[config.mk]
export PLATFORM = asap7
export DESIGN_NAME = pp_accumulator
export DESIGN_NICKNAME = d
export VERILOG_FILES = /design/src/rtl/mac_pkg.sv /design/src/rtl/ADD.sv /design/src/rtl/pp_acc_ctrl.sv /design/src/rtl/pp_accumulator.sv
export SDC_FILE = /design/constraint.sdc
export NUM_CORES = 1
export LEC_CHECK = 0
export BUFFER_PORTS_ARGS = -buffer_cell BUFx4_ASAP7_75t_R
export CAP_MARGIN = 10
export CORE_MARGIN = 1
export CORE_UTILIZATION = 54
export CORNER = TC
export CTS_CLUSTER_DIAMETER = 8
export DETAILED_ROUTE_END_ITERATION = 12
export PLACE_DENSITY = 0.83
export SLEW_MARGIN = 15
export SYNTH_ARGS = -nofsm -noshare
export SYNTH_HDL_FRONTEND = slang
export SYNTH_SLANG_ARGS = --single-unit
[constraint.sdc]
# times in ps, capacitances in fF
create_clock -name i_clk -period 500 [get_ports i_clk]
set_input_delay 100 -clock i_clk [delete_from_list [all_inputs] [get_ports i_clk]]
set_output_delay 100 -clock i_clk [all_outputs]
set_load 5 [all_outputs]
[src/rtl/mac_pkg.sv]
// Shared constants and FSM encoding for the MAC subsystem.
package mac_pkg;

    localparam int unsigned PP_W   = 15;
    localparam int unsigned EXP_W  = 6;
    localparam int unsigned NUM_PP = 4;
    localparam int unsigned CNT_W  = 3;
    localparam int unsigned ACC_W  = PP_W + $clog2(NUM_PP);

    typedef enum logic [1:0] {
        StIdle = 2'd0,
        StAcc  = 2'd1,
        StOut  = 2'd2
    } acc_state_e;

endpackage

[src/rtl/ADD.sv]
// Ripple adder primitive; wraps modulo 2^W and reports its own gate count.
module ADD #(
    parameter int unsigned W = 8
) (
    input  logic [W-1:0] a,
    input  logic [W-1:0] b,
    output logic [W-1:0] sum,
    output logic [50:0]  number
);

    assign sum = a + b;

    // Five gates per full-adder bit.
    assign number = 51'(5 * W);

endmodule

[src/rtl/pp_acc_ctrl.sv]
// Group-accumulation FSM and beat counter; issues load/accumulate enables and the
// forced-close flag.
module pp_acc_ctrl
    import mac_pkg::*;
(
    input  logic             i_clk,
    input  logic             i_rst_n,
    input  logic             i_valid,
    input  logic             i_last,
    input  logic             i_ready,
    output logic             o_ready,
    output logic             o_valid,
    output logic             load,
    output logic             accum,
    output logic [CNT_W-1:0] cnt,
    output logic             err_force,
    output logic [50:0]      number
);

    acc_state_e       state_q, state_d;
    logic [CNT_W-1:0] cnt_q, cnt_d, cnt_inc;
    logic             force_q, force_d;

    assign cnt_inc = cnt_q + 1'b1;

    always_comb begin
        state_d = state_q;
        cnt_d   = cnt_q;
        force_d = force_q;
        load    = 1'b0;
        accum   = 1'b0;
        unique case (state_q)
            StIdle: begin
                if (i_valid) begin
                    load    = 1'b1;
                    cnt_d   = CNT_W'(1);
                    force_d = 1'b0;
                    state_d = i_last ? StOut : StAcc;
                end
            end
            StAcc: begin
                if (i_valid) begin
                    accum = 1'b1;
                    cnt_d = cnt_inc;
                    if (i_last) begin
                        state_d = StOut;
                    end else if (cnt_inc == CNT_W'(NUM_PP)) begin
                        state_d = StOut;
                        force_d = 1'b1;
                    end
                end
            end
            StOut: begin
                // No same-cycle acceptance of a new group: one bubble cycle.
                if (i_ready) begin
                    state_d = StIdle;
                end
            end
            default: state_d = StIdle;
        endcase
    end

    always_ff @(posedge i_clk or negedge i_rst_n) begin
        if (!i_rst_n) begin
            state_q <= StIdle;
            cnt_q   <= '0;
            force_q <= 1'b0;
        end else begin
            state_q <= state_d;
            cnt_q   <= cnt_d;
            force_q <= force_d;
        end
    end

    assign o_ready   = (state_q != StOut);
    assign o_valid   = (state_q == StOut);
    assign cnt       = cnt_q;
    assign err_force = force_q;

    // State flops plus next-state decode, and a counter with incrementer/compare.
    assign number = 51'(12 + 6 * CNT_W);

endmodule

[src/rtl/pp_accumulator.sv]
// Sums a group of aligned partial products sharing one exponent and presents
// {sum, exp, count, error flags} to the normalizer.
module pp_accumulator
    import mac_pkg::*;
(
    input  logic             i_clk,
    input  logic             i_rst_n,
    input  logic             i_valid,
    output logic             o_ready,
    input  logic [PP_W-1:0]  i_pp,
    input  logic [EXP_W-1:0] i_max_exp,
    input  logic             i_last,
    output logic             o_valid,
    input  logic             i_ready,
    output logic [ACC_W-1:0] o_sum,
    output logic [EXP_W-1:0] o_exp,
    output logic [CNT_W-1:0] o_cnt,
    output logic [1:0]       o_err,
    output logic [50:0]      number
);

    logic             load, accum, err_force;
    logic [50:0]      ctrl_number, add_number;
    logic [ACC_W-1:0] pp_ext, add_sum;
    logic [ACC_W-1:0] acc_q, acc_d;
    logic [EXP_W-1:0] exp_q, exp_d;
    logic             err_exp_q, err_exp_d;

    pp_acc_ctrl u_ctrl (
        .i_clk     (i_clk),
        .i_rst_n   (i_rst_n),
        .i_valid   (i_valid),
        .i_last    (i_last),
        .i_ready   (i_ready),
        .o_ready   (o_ready),
        .o_valid   (o_valid),
        .load      (load),
        .accum     (accum),
        .cnt       (o_cnt),
        .err_force (err_force),
        .number    (ctrl_number)
    );

    assign pp_ext = {{(ACC_W - PP_W){i_pp[PP_W-1]}}, i_pp};

    ADD #(
        .W (ACC_W)
    ) u_add (
        .a      (acc_q),
        .b      (pp_ext),
        .sum    (add_sum),
        .number (add_number)
    );

    always_comb begin
        acc_d     = acc_q;
        exp_d     = exp_q;
        err_exp_d = err_exp_q;
        if (load) begin
            acc_d     = pp_ext;
            exp_d     = i_max_exp;
            err_exp_d = 1'b0;
        end else if (accum) begin
            // A mismatched beat is still summed as given; only the flag records it.
            acc_d = add_sum;
            if (i_max_exp != exp_q) begin
                err_exp_d = 1'b1;
            end
        end
    end

    always_ff @(posedge i_clk or negedge i_rst_n) begin
        if (!i_rst_n) begin
            acc_q     <= '0;
            exp_q     <= '0;
            err_exp_q <= 1'b0;
        end else begin
            acc_q     <= acc_d;
            exp_q     <= exp_d;
            err_exp_q <= err_exp_d;
        end
    end

    assign o_sum  = acc_q;
    assign o_exp  = exp_q;
    assign o_err  = {err_force, err_exp_q};
    assign number = ctrl_number + add_number;

endmodule

# Word level (Yosys, flattened, before mapping)
# Index checks and enable logic that the tools add are counted.
[classes]
n_reduce_logical = 8
n_eq_ne = 11
n_addsub = 2
n_mux = 23
[ops]
columns = ["cell", "count"]
rows = [
  ["$mux 17", 2],
  ["$add 17x17->17", 1],
  ["$mux 2", 6],
  ["$mux 1", 10],
  ["$ne 2x2->1 const B", 4],
  ["$mux 3", 2],
  ["$ne 6x6->1", 1],
  ["$pmux 2 s3", 1],
  ["$pmux 3 s2", 1],
  ["$reduce_bool 2->1", 3],
  ["$reduce_and 5->1", 1],
  ["$ne 2x1->1 const B", 2],
  ["$reduce_and 4->1", 1],
  ["$add 3x1->3 const B", 1],
  ["$eq 3x3->1 const B", 1],
  ["$ne 3x2->1 const B", 1],
  ["$reduce_and 3->1", 1],
  ["$eq 2x1->1 const B", 1],
  ["$eq 2x2->1 const B", 1],
  ["$logic_not 2->1", 1],
  ["$pmux 1 s2", 1],
  ["$reduce_and 2->1", 1],
]
[word_totals]
regBits = 30
wordCells = 50
input_bits = 26
out_inout_bits = 81

# Logic depth before layout (Yosys ltp)
# Gate-level depths: netlist (run 1).
[depth]
depth_word = 6
ltp_mapped = 13
mapped_depth_nobuf = 11

# By module
# Synthesis (run 1) repeated with hierarchy kept, for this count alone.
[hier_totals]
hier_cells = 983
hier_area_um2 = 113.768
[by_module_without_submodules]
columns = ["module", "area_per_inst_um2", "instances", "seq_area_each_um2", "cells_per_inst"]
rows = [
  ["pp_accumulator", 88.384, 1, 9.098, 742],
  ["ADD", 16.767, 1, 0.000, 154],
  ["pp_acc_ctrl", 8.617, 1, 2.274, 87],
]

# Worst setup path before layout (run 1)
# No wires, ideal clock.
[synth_path]
kind = "input port to flip-flop"
start = "input i_pp[0]"
end = "register acc_q[14] (netlist: o_sum[14])"
n_path_buf = 2
path_slack_ps = 64.8
arrival_ps = 413.4
path_stages = 12
required_time_ps = 478.3
cell_sequence = "AND2x2 -> FAx1 -> INVx1 -> MAJx2 -> AO211x2 -> AO32x1 -> BUFx6f -> AO221x1 -> BUFx6f -> AOI21x1 -> OA21x2 -> AND4x2"
[synth_between]
elab_chain_len = 3
[synth_rtl]
columns = ["item", "line_no", "source"]
rows = [
  ["start: declaration", "pp_accumulator.sv:10", "input logic [PP_W-1:0] i_pp,"],
  ["$add 17x17->17", "ADD.sv:11", "assign sum = a + b;"],
  ["$mux 17", "pp_accumulator.sv:63", "end else if (accum) begin"],
  ["$mux 17", "pp_accumulator.sv:59", "if (load) begin"],
  ["end signal: assignment", "pp_accumulator.sv:74", "acc_q <= '0;"],
  ["end signal: assignment", "pp_accumulator.sv:78", "acc_q <= acc_d;"],
  ["end: declaration", "pp_accumulator.sv:25", "logic [ACC_W-1:0] acc_q, acc_d;"],
]
# Every way passes these cells. The select of a mux whose other input is x is not followed.
# A chain may end at the register's enable or synchronous reset.

# Final worst setup path (run 1)
[layout_path]
start = "register acc_q[0] (netlist: o_sum[0])"
end = "register acc_q[14] (netlist: o_sum[14])"
[layout_between]
elab_chain_len = 3
[layout_rtl]
columns = ["item", "line_no"]
rows = [
  ["$add 17x17->17", "ADD.sv:11"],
  ["$mux 17", "pp_accumulator.sv:63"],
  ["$mux 17", "pp_accumulator.sv:59"],
]
# Every way passes these cells. The select of a mux whose other input is x is not followed.

==> flow_summary_export.csv, run 1 <==
group,metric,value,unit
run_status,outcome,"finished, final reports clean",
worst_setup_path,r2r_end,"o_sum[14]",
die,die_x,11.3,µm
route,first_pass_iters,4,
sta,setup_slack,84.5,ps
worst_setup_path,critPathMaxFanout,6,
clock_network,cts-resized-gates,0,
clock_network,post-cts-setup-buffers,0,
final_layout,final_cells,550,
sta,max_freq,2410,MHz
worst_setup_path,r2r-start,"o_sum[0]",
sta,clock_skew,3.99,ps
clock_network,path_clk_slew,34,ps
final_layout,syn_to_final_growth,13.7,%
clock_network,ctsHoldBuffers,0,
clock_network,clock_latency,52,ps
clock_network,cts_tree,"built",
global_route,grt_util_all_layers,9.29,%
power,total_power,681,µW
route,vias,3744,
place,dpl.hpwl,743,µm
die,die_y,11.3,µm
synth,ys.flop_type,"DFFASRHQNx1",
place,gp_congestion,0.533,
route,antenna_left,0,
sta,slew_viol_final,0,
place,place_ws,39.4,ps
sta,final.setup.tns,0,ps
worst_setup_path,required,535,ps
sta,slew_headroom,42.1,%
power,vdd.ir_drop.worst,3.14,mV
synth,synth_top_area_share,24.5,%
sta,min_period_over_period,83.1,%
worst_setup_path,r2r_setup_slack,85,ps
synth,synth.largest_area_cell,"DFFASRHQNx1",
die,rows,34,
synth,ys_types,36,
power,seq_power_share,22.7,%
sta,worstMarginPinSlew,185,ps
route,via_per_inst,6.81,
run,cap_violations,0,
route,drc_errors,0,
power,switching_power,323,µW
final_layout,fin_nets,508,
power,power.leakage,35.9,nW
synth,yosysSeqAreaShare,24.5,%
clock_network,cts_max_level,2,
route,wl_per_cell,1.77,µm
synth,netlist_top_cells_area,"DFFASRHQNx1, BUFx2, AO21x1",
hold_path,hold_path_class,"input port to async pin",
die,io_pins,107,
synth,synth_cells,411,
synth,async_flop_share,100,%
die,initial_utilization,54.8,%
power,p_sw_share,47.4,%
global_route,grt_pass1_vias,3634,
synth,synth-seq-cells,30,
final_layout,insertedDiodeCount,0,
worst_setup_path,crit_arrival,451,ps
route,drt_iter0_markers,85,
die,fp.dieArea,127,µm²
clock_network,cts_buffers,5,
synth,syn_area,46.5,µm²
clock_network,cts.sink_count,30,
power,pwr-share-clk,6.8,%
worst_setup_path,cp-end-kind,"flop",
sta,rsz0062_at_grt,"no",
sta,hold_viol,0,
clock_network,clock_path_buffers,2,
place,dpl.cell_count,542,
sta,setup-violations-final,0,
final_layout,drive_above_1_share,33.4,%
place,numPortBuffers,55,
synth,avgSynthCellArea,0.113,µm²
worst_setup_path,crit_type,"flop to flop",
die,core,84.8,µm²
global_route,grt_max_degree,31,
final_layout,final_util,62.3,%
clock_network,cts-root-buf,"BUFx2",
global_route,gr-total-overflow,0,
power,p_int,359,µW
route,wl,972,µm
global_route,grt_pass1_wl,1.56,mm
sta,finalCriticalPeriod,416,ps
power,combinationalPowerShare,70.5,%
worst_setup_path,rr_worst_depth,11,
final_layout,fillers,505,
worst_setup_path,startpoint_type,"flop",
synth,ys_warn_count,1,
power,power.density,12900,nW/µm²
-- through the flow --
step | hold WS [ps] | area [µm²]
after floorplan | 56.4 | 49.9
after global placement | 57.9 | 52.1
after detailed placement | 59.4 | 52.1
after CTS | 55.2 | 52.8
after global routing | 53.7 | 52.8
final | 55.4 | 52.8
-- power by group through the flow --
stage / clock network [mW] / registers (mW) / logic [mW]
final: 0.0463 / 0.155 / 0.481
after CTS: 0.0467 / 0.154 / 0.480
after global placement: 0 / 0.155 / 0.472
after floorplan: 0 / 0.145 / 0.416
after detailed placement: 0 / 0.157 / 0.478
after global routing: 0.0491 / 0.157 / 0.500
-- routing by layer --
| metal | vias to the layer above | wire length (µm) | GRT usage [%] |
|---|---|---|---|
| M7 | - | 0 | 0 |
| M6 | 0 | 0 | 0 |
| M5 | 0 | 61 | 3.12 |
| M4 | 79 | 93 | 2.74 |
| M3 | 250 | 500 | 20.2 |
| M2 | 1994 | 316 | 19.0 |
| M1 | 1421 | - | - |
-- cell usage after synthesis, types with 10 or more instances --
cell         number
AND2x2           28
AND3x1           24
AO21x1           48
AO32x1           13
BUFx2            70
DFFASRHQNx1      30
INVx1            39
NAND2x1          12
NOR2x1           21
OA211x2          13
OA21x2           11
OR3x1            12
XNOR2x2          10
-- sequential cells by signal, summed over array words and instances, names as in the netlist --
name and cells:
u_ctrl.err_force 1, u_ctrl.cnt 3, u_ctrl.state_q 2, o_sum 17, o_exp 6, err_exp_q 1
-- layout by cell type (no fill, tap or decap), drive strengths merged --
master / instances
OR3: 12
OR5: 2
OA211: 13
OAI22: 2
AND2: 28
OR2: 9
FA: 1
INV: 47
NOR2: 21
AOI21: 6
XOR2: 6
OA31: 1
BUF: 64
AND4: 4
AO211: 4
TIELO: 46
OR4: 7
AO22: 8
AO32: 13
OA21: 11
NAND2: 12
AO21: 48
AND3: 24
MAJ: 4
OAI21: 9
AO222: 1
TIEHI: 35
AO221: 3
XNOR2: 10
OA22: 1
DFFASRHQN: 30
-- critical path: stages, from the launching register on --
cell and delay, ps:
DFFASRHQNx1 60, INVx1 17, AND2x2 29, FAx1 32, INVx1 26, MAJx2 36
AO211x2 26, AO32x1 33, AO221x1 51, AOI21x1 26, OA21x2 27, AND4x2 34
-- logic make-up (layout without fill, tap and decap cells) --
| logic type | Yosys count | in the layout | share of synthesized area [%] |
|---|---|---|---|
| AND/OR/NAND/NOR | 119 | 119 | 22.9 |
| XOR/XNOR | 16 | 16 | 5.52 |
| adder cells (fa/ha/maj) | 5 | 5 | 1.57 |
| buffers and inverters | 119 | 111 | 16.6 |
| other | 2 | 81 | 0.188 |
| flip-flops | 30 | 30 | 24.5 |
| AO/OA/AOI/OAI | 120 | 120 | 28.8 |
-- worst max-delay path by stage --
stage	start	endpoint	slack [ps]	cells past startpoint
after global routing	o_sum[0]	o_sum[14]	69	11
after global placement	i_pp[0]	o_sum[14]	45	11
final	o_sum[0]	o_sum[14]	85	11
after detailed placement	i_pp[0]	o_sum[14]	39	11
after floorplan	i_pp[0]	o_sum[14]	65	12
after CTS	o_sum[0]	o_sum[14]	85	11
-- area by class of cell --
type	instances	area (µm²)	area share, %
multi-input combinational	260	27.3	51.7
sequential	30	11.4	21.5
timing repair buffer	58	5.88	11.1
tie	81	3.54	6.71
inverter	45	2.07	3.92
tap	68	1.98	3.75
clock buffer	6	0.539	1.02
clock inverter	2	0.146	0.276
No activity file was read; power rests on OpenSTA's default activity.
==> inputs of run 2 (changes only) <==
Settings changed: CORE_UTILIZATION 54 to 49, PLACE_DENSITY 0.83 to 0.8.
Clock period 500 ps to 340 ps, I/O delays scaled along.
==> flow_summary_export.csv, run 2 (synthesis gave the netlist of run 1 again) <==
group,metric,value,unit
global_route,gr-total-overflow,0,
sta,final.setup.tns,-193,ps
die,core,91.3,µm²
clock_network,clock_latency,53,ps
sta,slew_headroom,60.7,%
route,drt_iter0_markers,93,
final_layout,insertedDiodeCount,0,
die,fp.dieArea,138,µm²
run_status,outcome,"finished with violations",
sta,setup-violations-final,6,
die,rows,35,
worst_setup_path,critPathMaxFanout,4,
worst_setup_path,max_stage_delay,64,ps
worst_setup_path,crit_type,"flop to flop",
final_layout,seqCellArea,11.4,µm²
sta,clock_skew,4.79,ps
die,io_pins,107,
die,die_x,11.7,µm
route,wl,1.03,mm
place,dpl.hpwl,805,µm
worst_setup_path,crit_chain,"INVx2 > AND2x4 > FAx1 > INVx1 > MAJx2 > AO211x2 > AO32x1 > BUFx3 > AO21x1 > OR5x1 > AND4x1 > OA211x2",
worst_setup_path,cp-end-kind,"flop",
final_layout,largest_register_ffs,17,
final_layout,multi_input_area,27.5,µm²
route,first_pass_iters,4,
sta,min_period_over_period,114,%
final_layout,layout_commonest_cell,"BUFx4",
die,initial_utilization,50.9,%
clock_network,ctsHoldBuffers,0,
clock_network,cts_tree,"built",
run_status,violations,"negative setup slack",
power,power.density,19300,nW/µm²
worst_setup_path,critPathSlowestCell,"DFFASRHQNx1",
final_layout,final_util,62.6,%
place,numPortBuffers,55,
sta,timing.hold.ws,21.5,ps
sta,slew_viol_final,0,
place,dpl.cell_count,577,
final_layout,drive_above_1_share,39.8,%
clock_network,cts.sink_count,30,
route,via_per_inst,6.67,
route,drc_errors,0,
worst_setup_path,required,389,ps
global_route,grt_max_degree,31,
clock_network,clock_path_buffers,2,
global_route,grt_util_all_layers,8.97,%
route,vias,3970,
worst_setup_path,cp-startpoint,"o_sum[0]",
worst_setup_path,r2r-start,"o_sum[0]",
final_layout,syn_to_final_growth,23.2,%
die,die_y,11.7,µm
clock_network,cts_buffers,5,
worst_setup_path,startpoint_type,"flop",
final_layout,fillers,524,
hold_path,hold_path_class,"input port to async pin",
route,wl_per_cell,1.73,µm
run,cap_violations,0,
power,vdd.ir_drop.worst,5.19,mV
clock_network,cts_max_level,2,
route,antenna_left,0,
final_layout,final_cells,595,
sta,rsz0062_at_grt,"yes",
sta,hold_viol,0,
power,power.leakage,41.6,nW
power,total_power,1.11,mW
clock_network,cts-root-buf,"BUFx2",
sta,finalCriticalPeriod,389,ps
worst_setup_path,crit_arrival,438,ps
sta,setup_slack,-48.8,ps
global_route,grt_pass1_wl,1.64,mm
global_route,grt_pass1_vias,3818,
sta,max_freq,2570,MHz
final_layout,layout_common_cells,"BUFx4, AO21x1, TIELOx1",
place,gp_congestion,0.556,
final_layout,fin_nets,551,
sta,worstMarginPinSlew,126,ps
clock_network,path_clk_slew,34,ps
-- run 2: path summary, 6_finish.rpt --
check / slack, ps / end / cells after the start
setup reg to reg: -49 / o_sum[12] / 12
min in group i_clk: 25 / u_ctrl.state_q[1] / 2
hold reg to reg: 57 / u_ctrl.err_force / 1
max in group asynchronous: 291 / o_sum[7] / 1
hold / removal: 22 / o_exp[1] / 1
setup / recovery: -49 / o_sum[12] / 12
-- run 2: worst max-delay path, delay by kind of cell (launching register included) --
family | cells | cell delay (ps)
buf+inv | 3 | 58
simple gates | 3 | 85
flops | 1 | 64
compound gates | 4 | 118
fa+ha+maj | 2 | 59
-- run 2: area by class of cell --
class | instances | share of cell area, %
Clock inverter | 1 | 0.153
Multi-Input combinational cell | 260 | 48.0
Tie cell | 81 | 6.19
Sequential cell | 30 | 19.9
Timing Repair Buffer | 101 | 17.1
Clock buffer | 7 | 1.30
Tap cell | 70 | 3.57
Inverter | 45 | 3.75
-- run 2: metrics by stage --
| stage | worst slack (ps) | area [µm²] |
|---|---|---|
| 6_report | -48.8 | 57.2 |
| 2_1_floorplan | -74.0 | 50.1 |
| 3_3_place_gp | -73.9 | 55.3 |
| 5_1_grt | -58.1 | 57.2 |
| 3_5_place_dp | -79.0 | 55.3 |
| 4_1_cts | -45.1 | 56.8 |
-- run 2: power by group --
group / internal (mW) / switching (mW)
registers: 0.165 / 0.0592
clock network: 0.0385 / 0.0414
logic: 0.405 / 0.398
-- run 2: repair_timing --
item / in CTS / in global routing
gates resized for setup: 2 / 5
setup buffers: 7 / 5
setup endpoints to repair: 8 / 10
pin swaps: 7 / 11
-- run 2: layer usage --
layer / vias to the layer above / wire (µm) / GRT usage [%]
M7: - / 0 / 0
M3: 292 / 511 / 19.0
M5: 0 / 73 / 3.69
M6: 0 / 0 / 0
M2: 2088 / 330 / 17.9
M1: 1506 / - / -
M4: 84 / 112 / 3.07
==> inputs of run 3 (changes only) <==
Settings changed: CORE_UTILIZATION 49 to 30, PLACE_DENSITY 0.8 to unset, SYNTH_HIERARCHICAL set to 1, SYNTH_MINIMUM_KEEP_SIZE set to 0.
==> flow_summary_export.csv, run 3 <==
group,metric,value,unit
final_layout,final_util,33.3,%
final_layout,largest_register_ffs,17,
die,core,373,µm²
die,die_x,21.5,µm
final_layout,final_cells,1229,
synth,synth_top_area_share,12.2,%
route,first_pass_iters,4,
die,initial_utilization,30.5,%
final_layout,layout_commonest_cell,"AND2x2",
synth,synth-simple-area-share,27.1,%
synth,synth.largest_area_cell,"AND2x2",
final_layout,drive_above_1_share,51.0,%
worst_setup_path,startpoint_type,"flop",
synth,yosysSeqAreaShare,10.0,%
synth,synth-compound-area-share,25.3,%
run,cap_violations,0,
final_layout,syn_to_final_growth,9.19,%
worst_setup_path,crit_arrival,386,ps
place,numPortBuffers,55,
route,via_per_inst,7.08,
clock_network,cts.sink_count,30,
clock_network,cts_buffers,5,
worst_setup_path,max_stage_delay,65,ps
synth,synth_comb_area_leader,"simple AND/OR/NAND/NOR gates",
final_layout,fin_nets,1114,
final_layout,insertedDiodeCount,0,
global_route,grt_pass1_wl,3.91,mm
synth,synth_cells,983,
route,antenna_left,0,
die,die_y,21.5,µm
global_route,grt_pass1_vias,7931,
route,vias,8704,
synth,async_flop_share,100,%
place,dpl.hpwl,2.15,mm
sta,worstMarginPinSlew,98.0,ps
sta,max_freq,2880,MHz
sta,hold_viol,0,
worst_setup_path,critPathMaxFanout,3,
hold_path,hold_path_class,"input port to async pin",
route,wl_per_cell,2.05,µm
final_layout,fillers,1808,
clock_network,path_clk_slew,21,ps
power,power.density,11800,nW/µm²
worst_setup_path,crit_type,"flop to flop",
sta,clock_skew,3.49,ps
synth,synth_adder_area_share,6.02,%
power,power.leakage,123,nW
synth,synthTopCellsByCount,"AND2x2, BUFx2, AO21x1",
global_route,grt_util_all_layers,6.42,%
synth,ys_warn_count,34,
run_status,violations,"negative setup slack",
sta,slew_viol_final,0,
global_route,grt_max_degree,36,
global_route,gr-total-overflow,0,
worst_setup_path,critPathSlowestCell,"DFFASRHQNx1",
sta,timing.hold.ws,19.0,ps
sta,setup-violations-final,1,
sta,finalCriticalPeriod,347,ps
worst_setup_path,crit_top_cell,"AO221x1",
synth,synth-seq-cells,30,
die,fp.dieArea,461,µm²
route,wl,2.52,mm
clock_network,cts-root-buf,"BUFx4",
worst_setup_path,crit_chain,"INVx2 > AND2x4 > FAx1 > INVx1 > AO221x1 > AO32x1 > AO221x1 > XOR2x2 > AND2x2 > OR3x1 > OA21x2",
synth,yosysMostFrequentCell,"AND2x2",
synth,avgSynthCellArea,0.116,µm²
clock_network,clock_latency,56,ps
sta,slew_headroom,69.4,%
sta,min_period_over_period,102,%
worst_setup_path,cp-end-kind,"flop",
sta,final.setup.tns,-7.47,ps
synth,netlist_top_cells_area,"AND2x2, XOR2x2, DFFASRHQNx1",
route,drc_errors,0,
worst_setup_path,required,379,ps
sta,rsz0062_at_grt,"yes",
power,vdd.ir_drop.worst,3.47,mV
route,drt_iter0_markers,202,
synth,syn_area,114,µm²
clock_network,clock_path_buffers,2,
synth,ys_types,49,
clock_network,cts-resized-gates,0,
die,rows,71,
synth,synth_xor_area_share,21.9,%
sta,setup_slack,-7.47,ps
run_status,outcome,"finished with violations",
clock_network,cts_max_level,2,
place,place_ws,-28.5,ps
place,gp_congestion,0.591,
synth,ys.flop_type,"DFFASRHQNx1",
die,io_pins,107,
place,dpl.cell_count,1215,
clock_network,cts_tree,"built",
final_layout,layout_common_cells,"AND2x2, AO21x1, TIELOx1",
run 3: changes by cell type after synthesis, moves of 9 or more:
cell,delta
XNOR2x2,+52
AND3x1,+15
AND2x2,+131
AND4x1,+42
AO21x1,+48
OA21x2,+25
OR3x1,+12
MAJx2,+44
BUFx2,+42
XNOR2x1,+9
XOR2x2,+71
AO221x1,+30
AOI221x1,+9
OR2x2,+10
run 3: worst max-delay path: cells and delay by family, from the launching register on:
kind	cells	cell delay (ps)
compound gates	4	127
xor+xnor	1	35
fa+ha+maj	1	20
buf+inv	2	28
flops	1	65
simple gates	3	54
run 3: kinds of logic after synthesis:
kind of cell             after synthesis
AND/OR/NAND/NOR                      339
buffers and inverters                160
XOR/XNOR                             154
AO/OA/AOI/OAI                        244
other                                  5
adder cells (fa/ha/maj)               51
flip-flops                            30
run 3: metal layers:
metal | GRT usage, % | wire, µm
M7 | 0 | 0
M6 | 0 | 0
M5 | 0.909 | 51
M4 | 1.81 | 213
M3 | 13.8 | 1260
M2 | 14.5 | 988
run 3: what timing repair did:
item | CTS | global route
pin swaps | 4 | 2
hold buffers | 0 | 0
setup buffers | 2 | 4
setup endpoints to repair | 4 | 9
run 3: worst paths after layout:
check	from	endpoint	slack, ps	depth (start not counted)
min	i_rst_n	o_sum[0]	19	1
max in group asynchronous	i_rst_n	o_sum[2]	288	1
min in group i_clk	i_ready	u_ctrl/state_q[1]	24	2
min reg2reg	u_ctrl/err_force	u_ctrl/err_force	73	2
max reg2reg	o_sum[0]	o_sum[10]	-7	11
max	o_sum[0]	o_sum[10]	-7	11
run 3: metrics by stage:
stage	total power [mW]	cell area, µm²
2_1_floorplan	1.16	119
5_1_grt	1.52	124
3_3_place_gp	1.33	123
4_1_cts	1.42	124
6_report	1.47	124
3_5_place_dp	1.33	123
run 3: final cells by class:
cell class / count / area, µm² / share of cell area, %
Clock buffer: 7 / 0.889 / 0.716
Tap cell: 142 / 4.14 / 3.33
Inverter: 42 / 2.01 / 1.62
Sequential cell: 30 / 11.4 / 9.15
Timing Repair Buffer: 87 / 8.53 / 6.87
Multi-Input combinational cell: 788 / 91.4 / 73.6
Clock inverter: 1 / 0.0875 / 0.0704
Tie cell: 132 / 5.77 / 4.65
run 3: where the power goes:
part	switching (mW)	internal [mW]	total (mW)
clock network	0.0413	0.0500	0.0913
registers	0.0417	0.170	0.211
logic	0.563	0.602	1.16
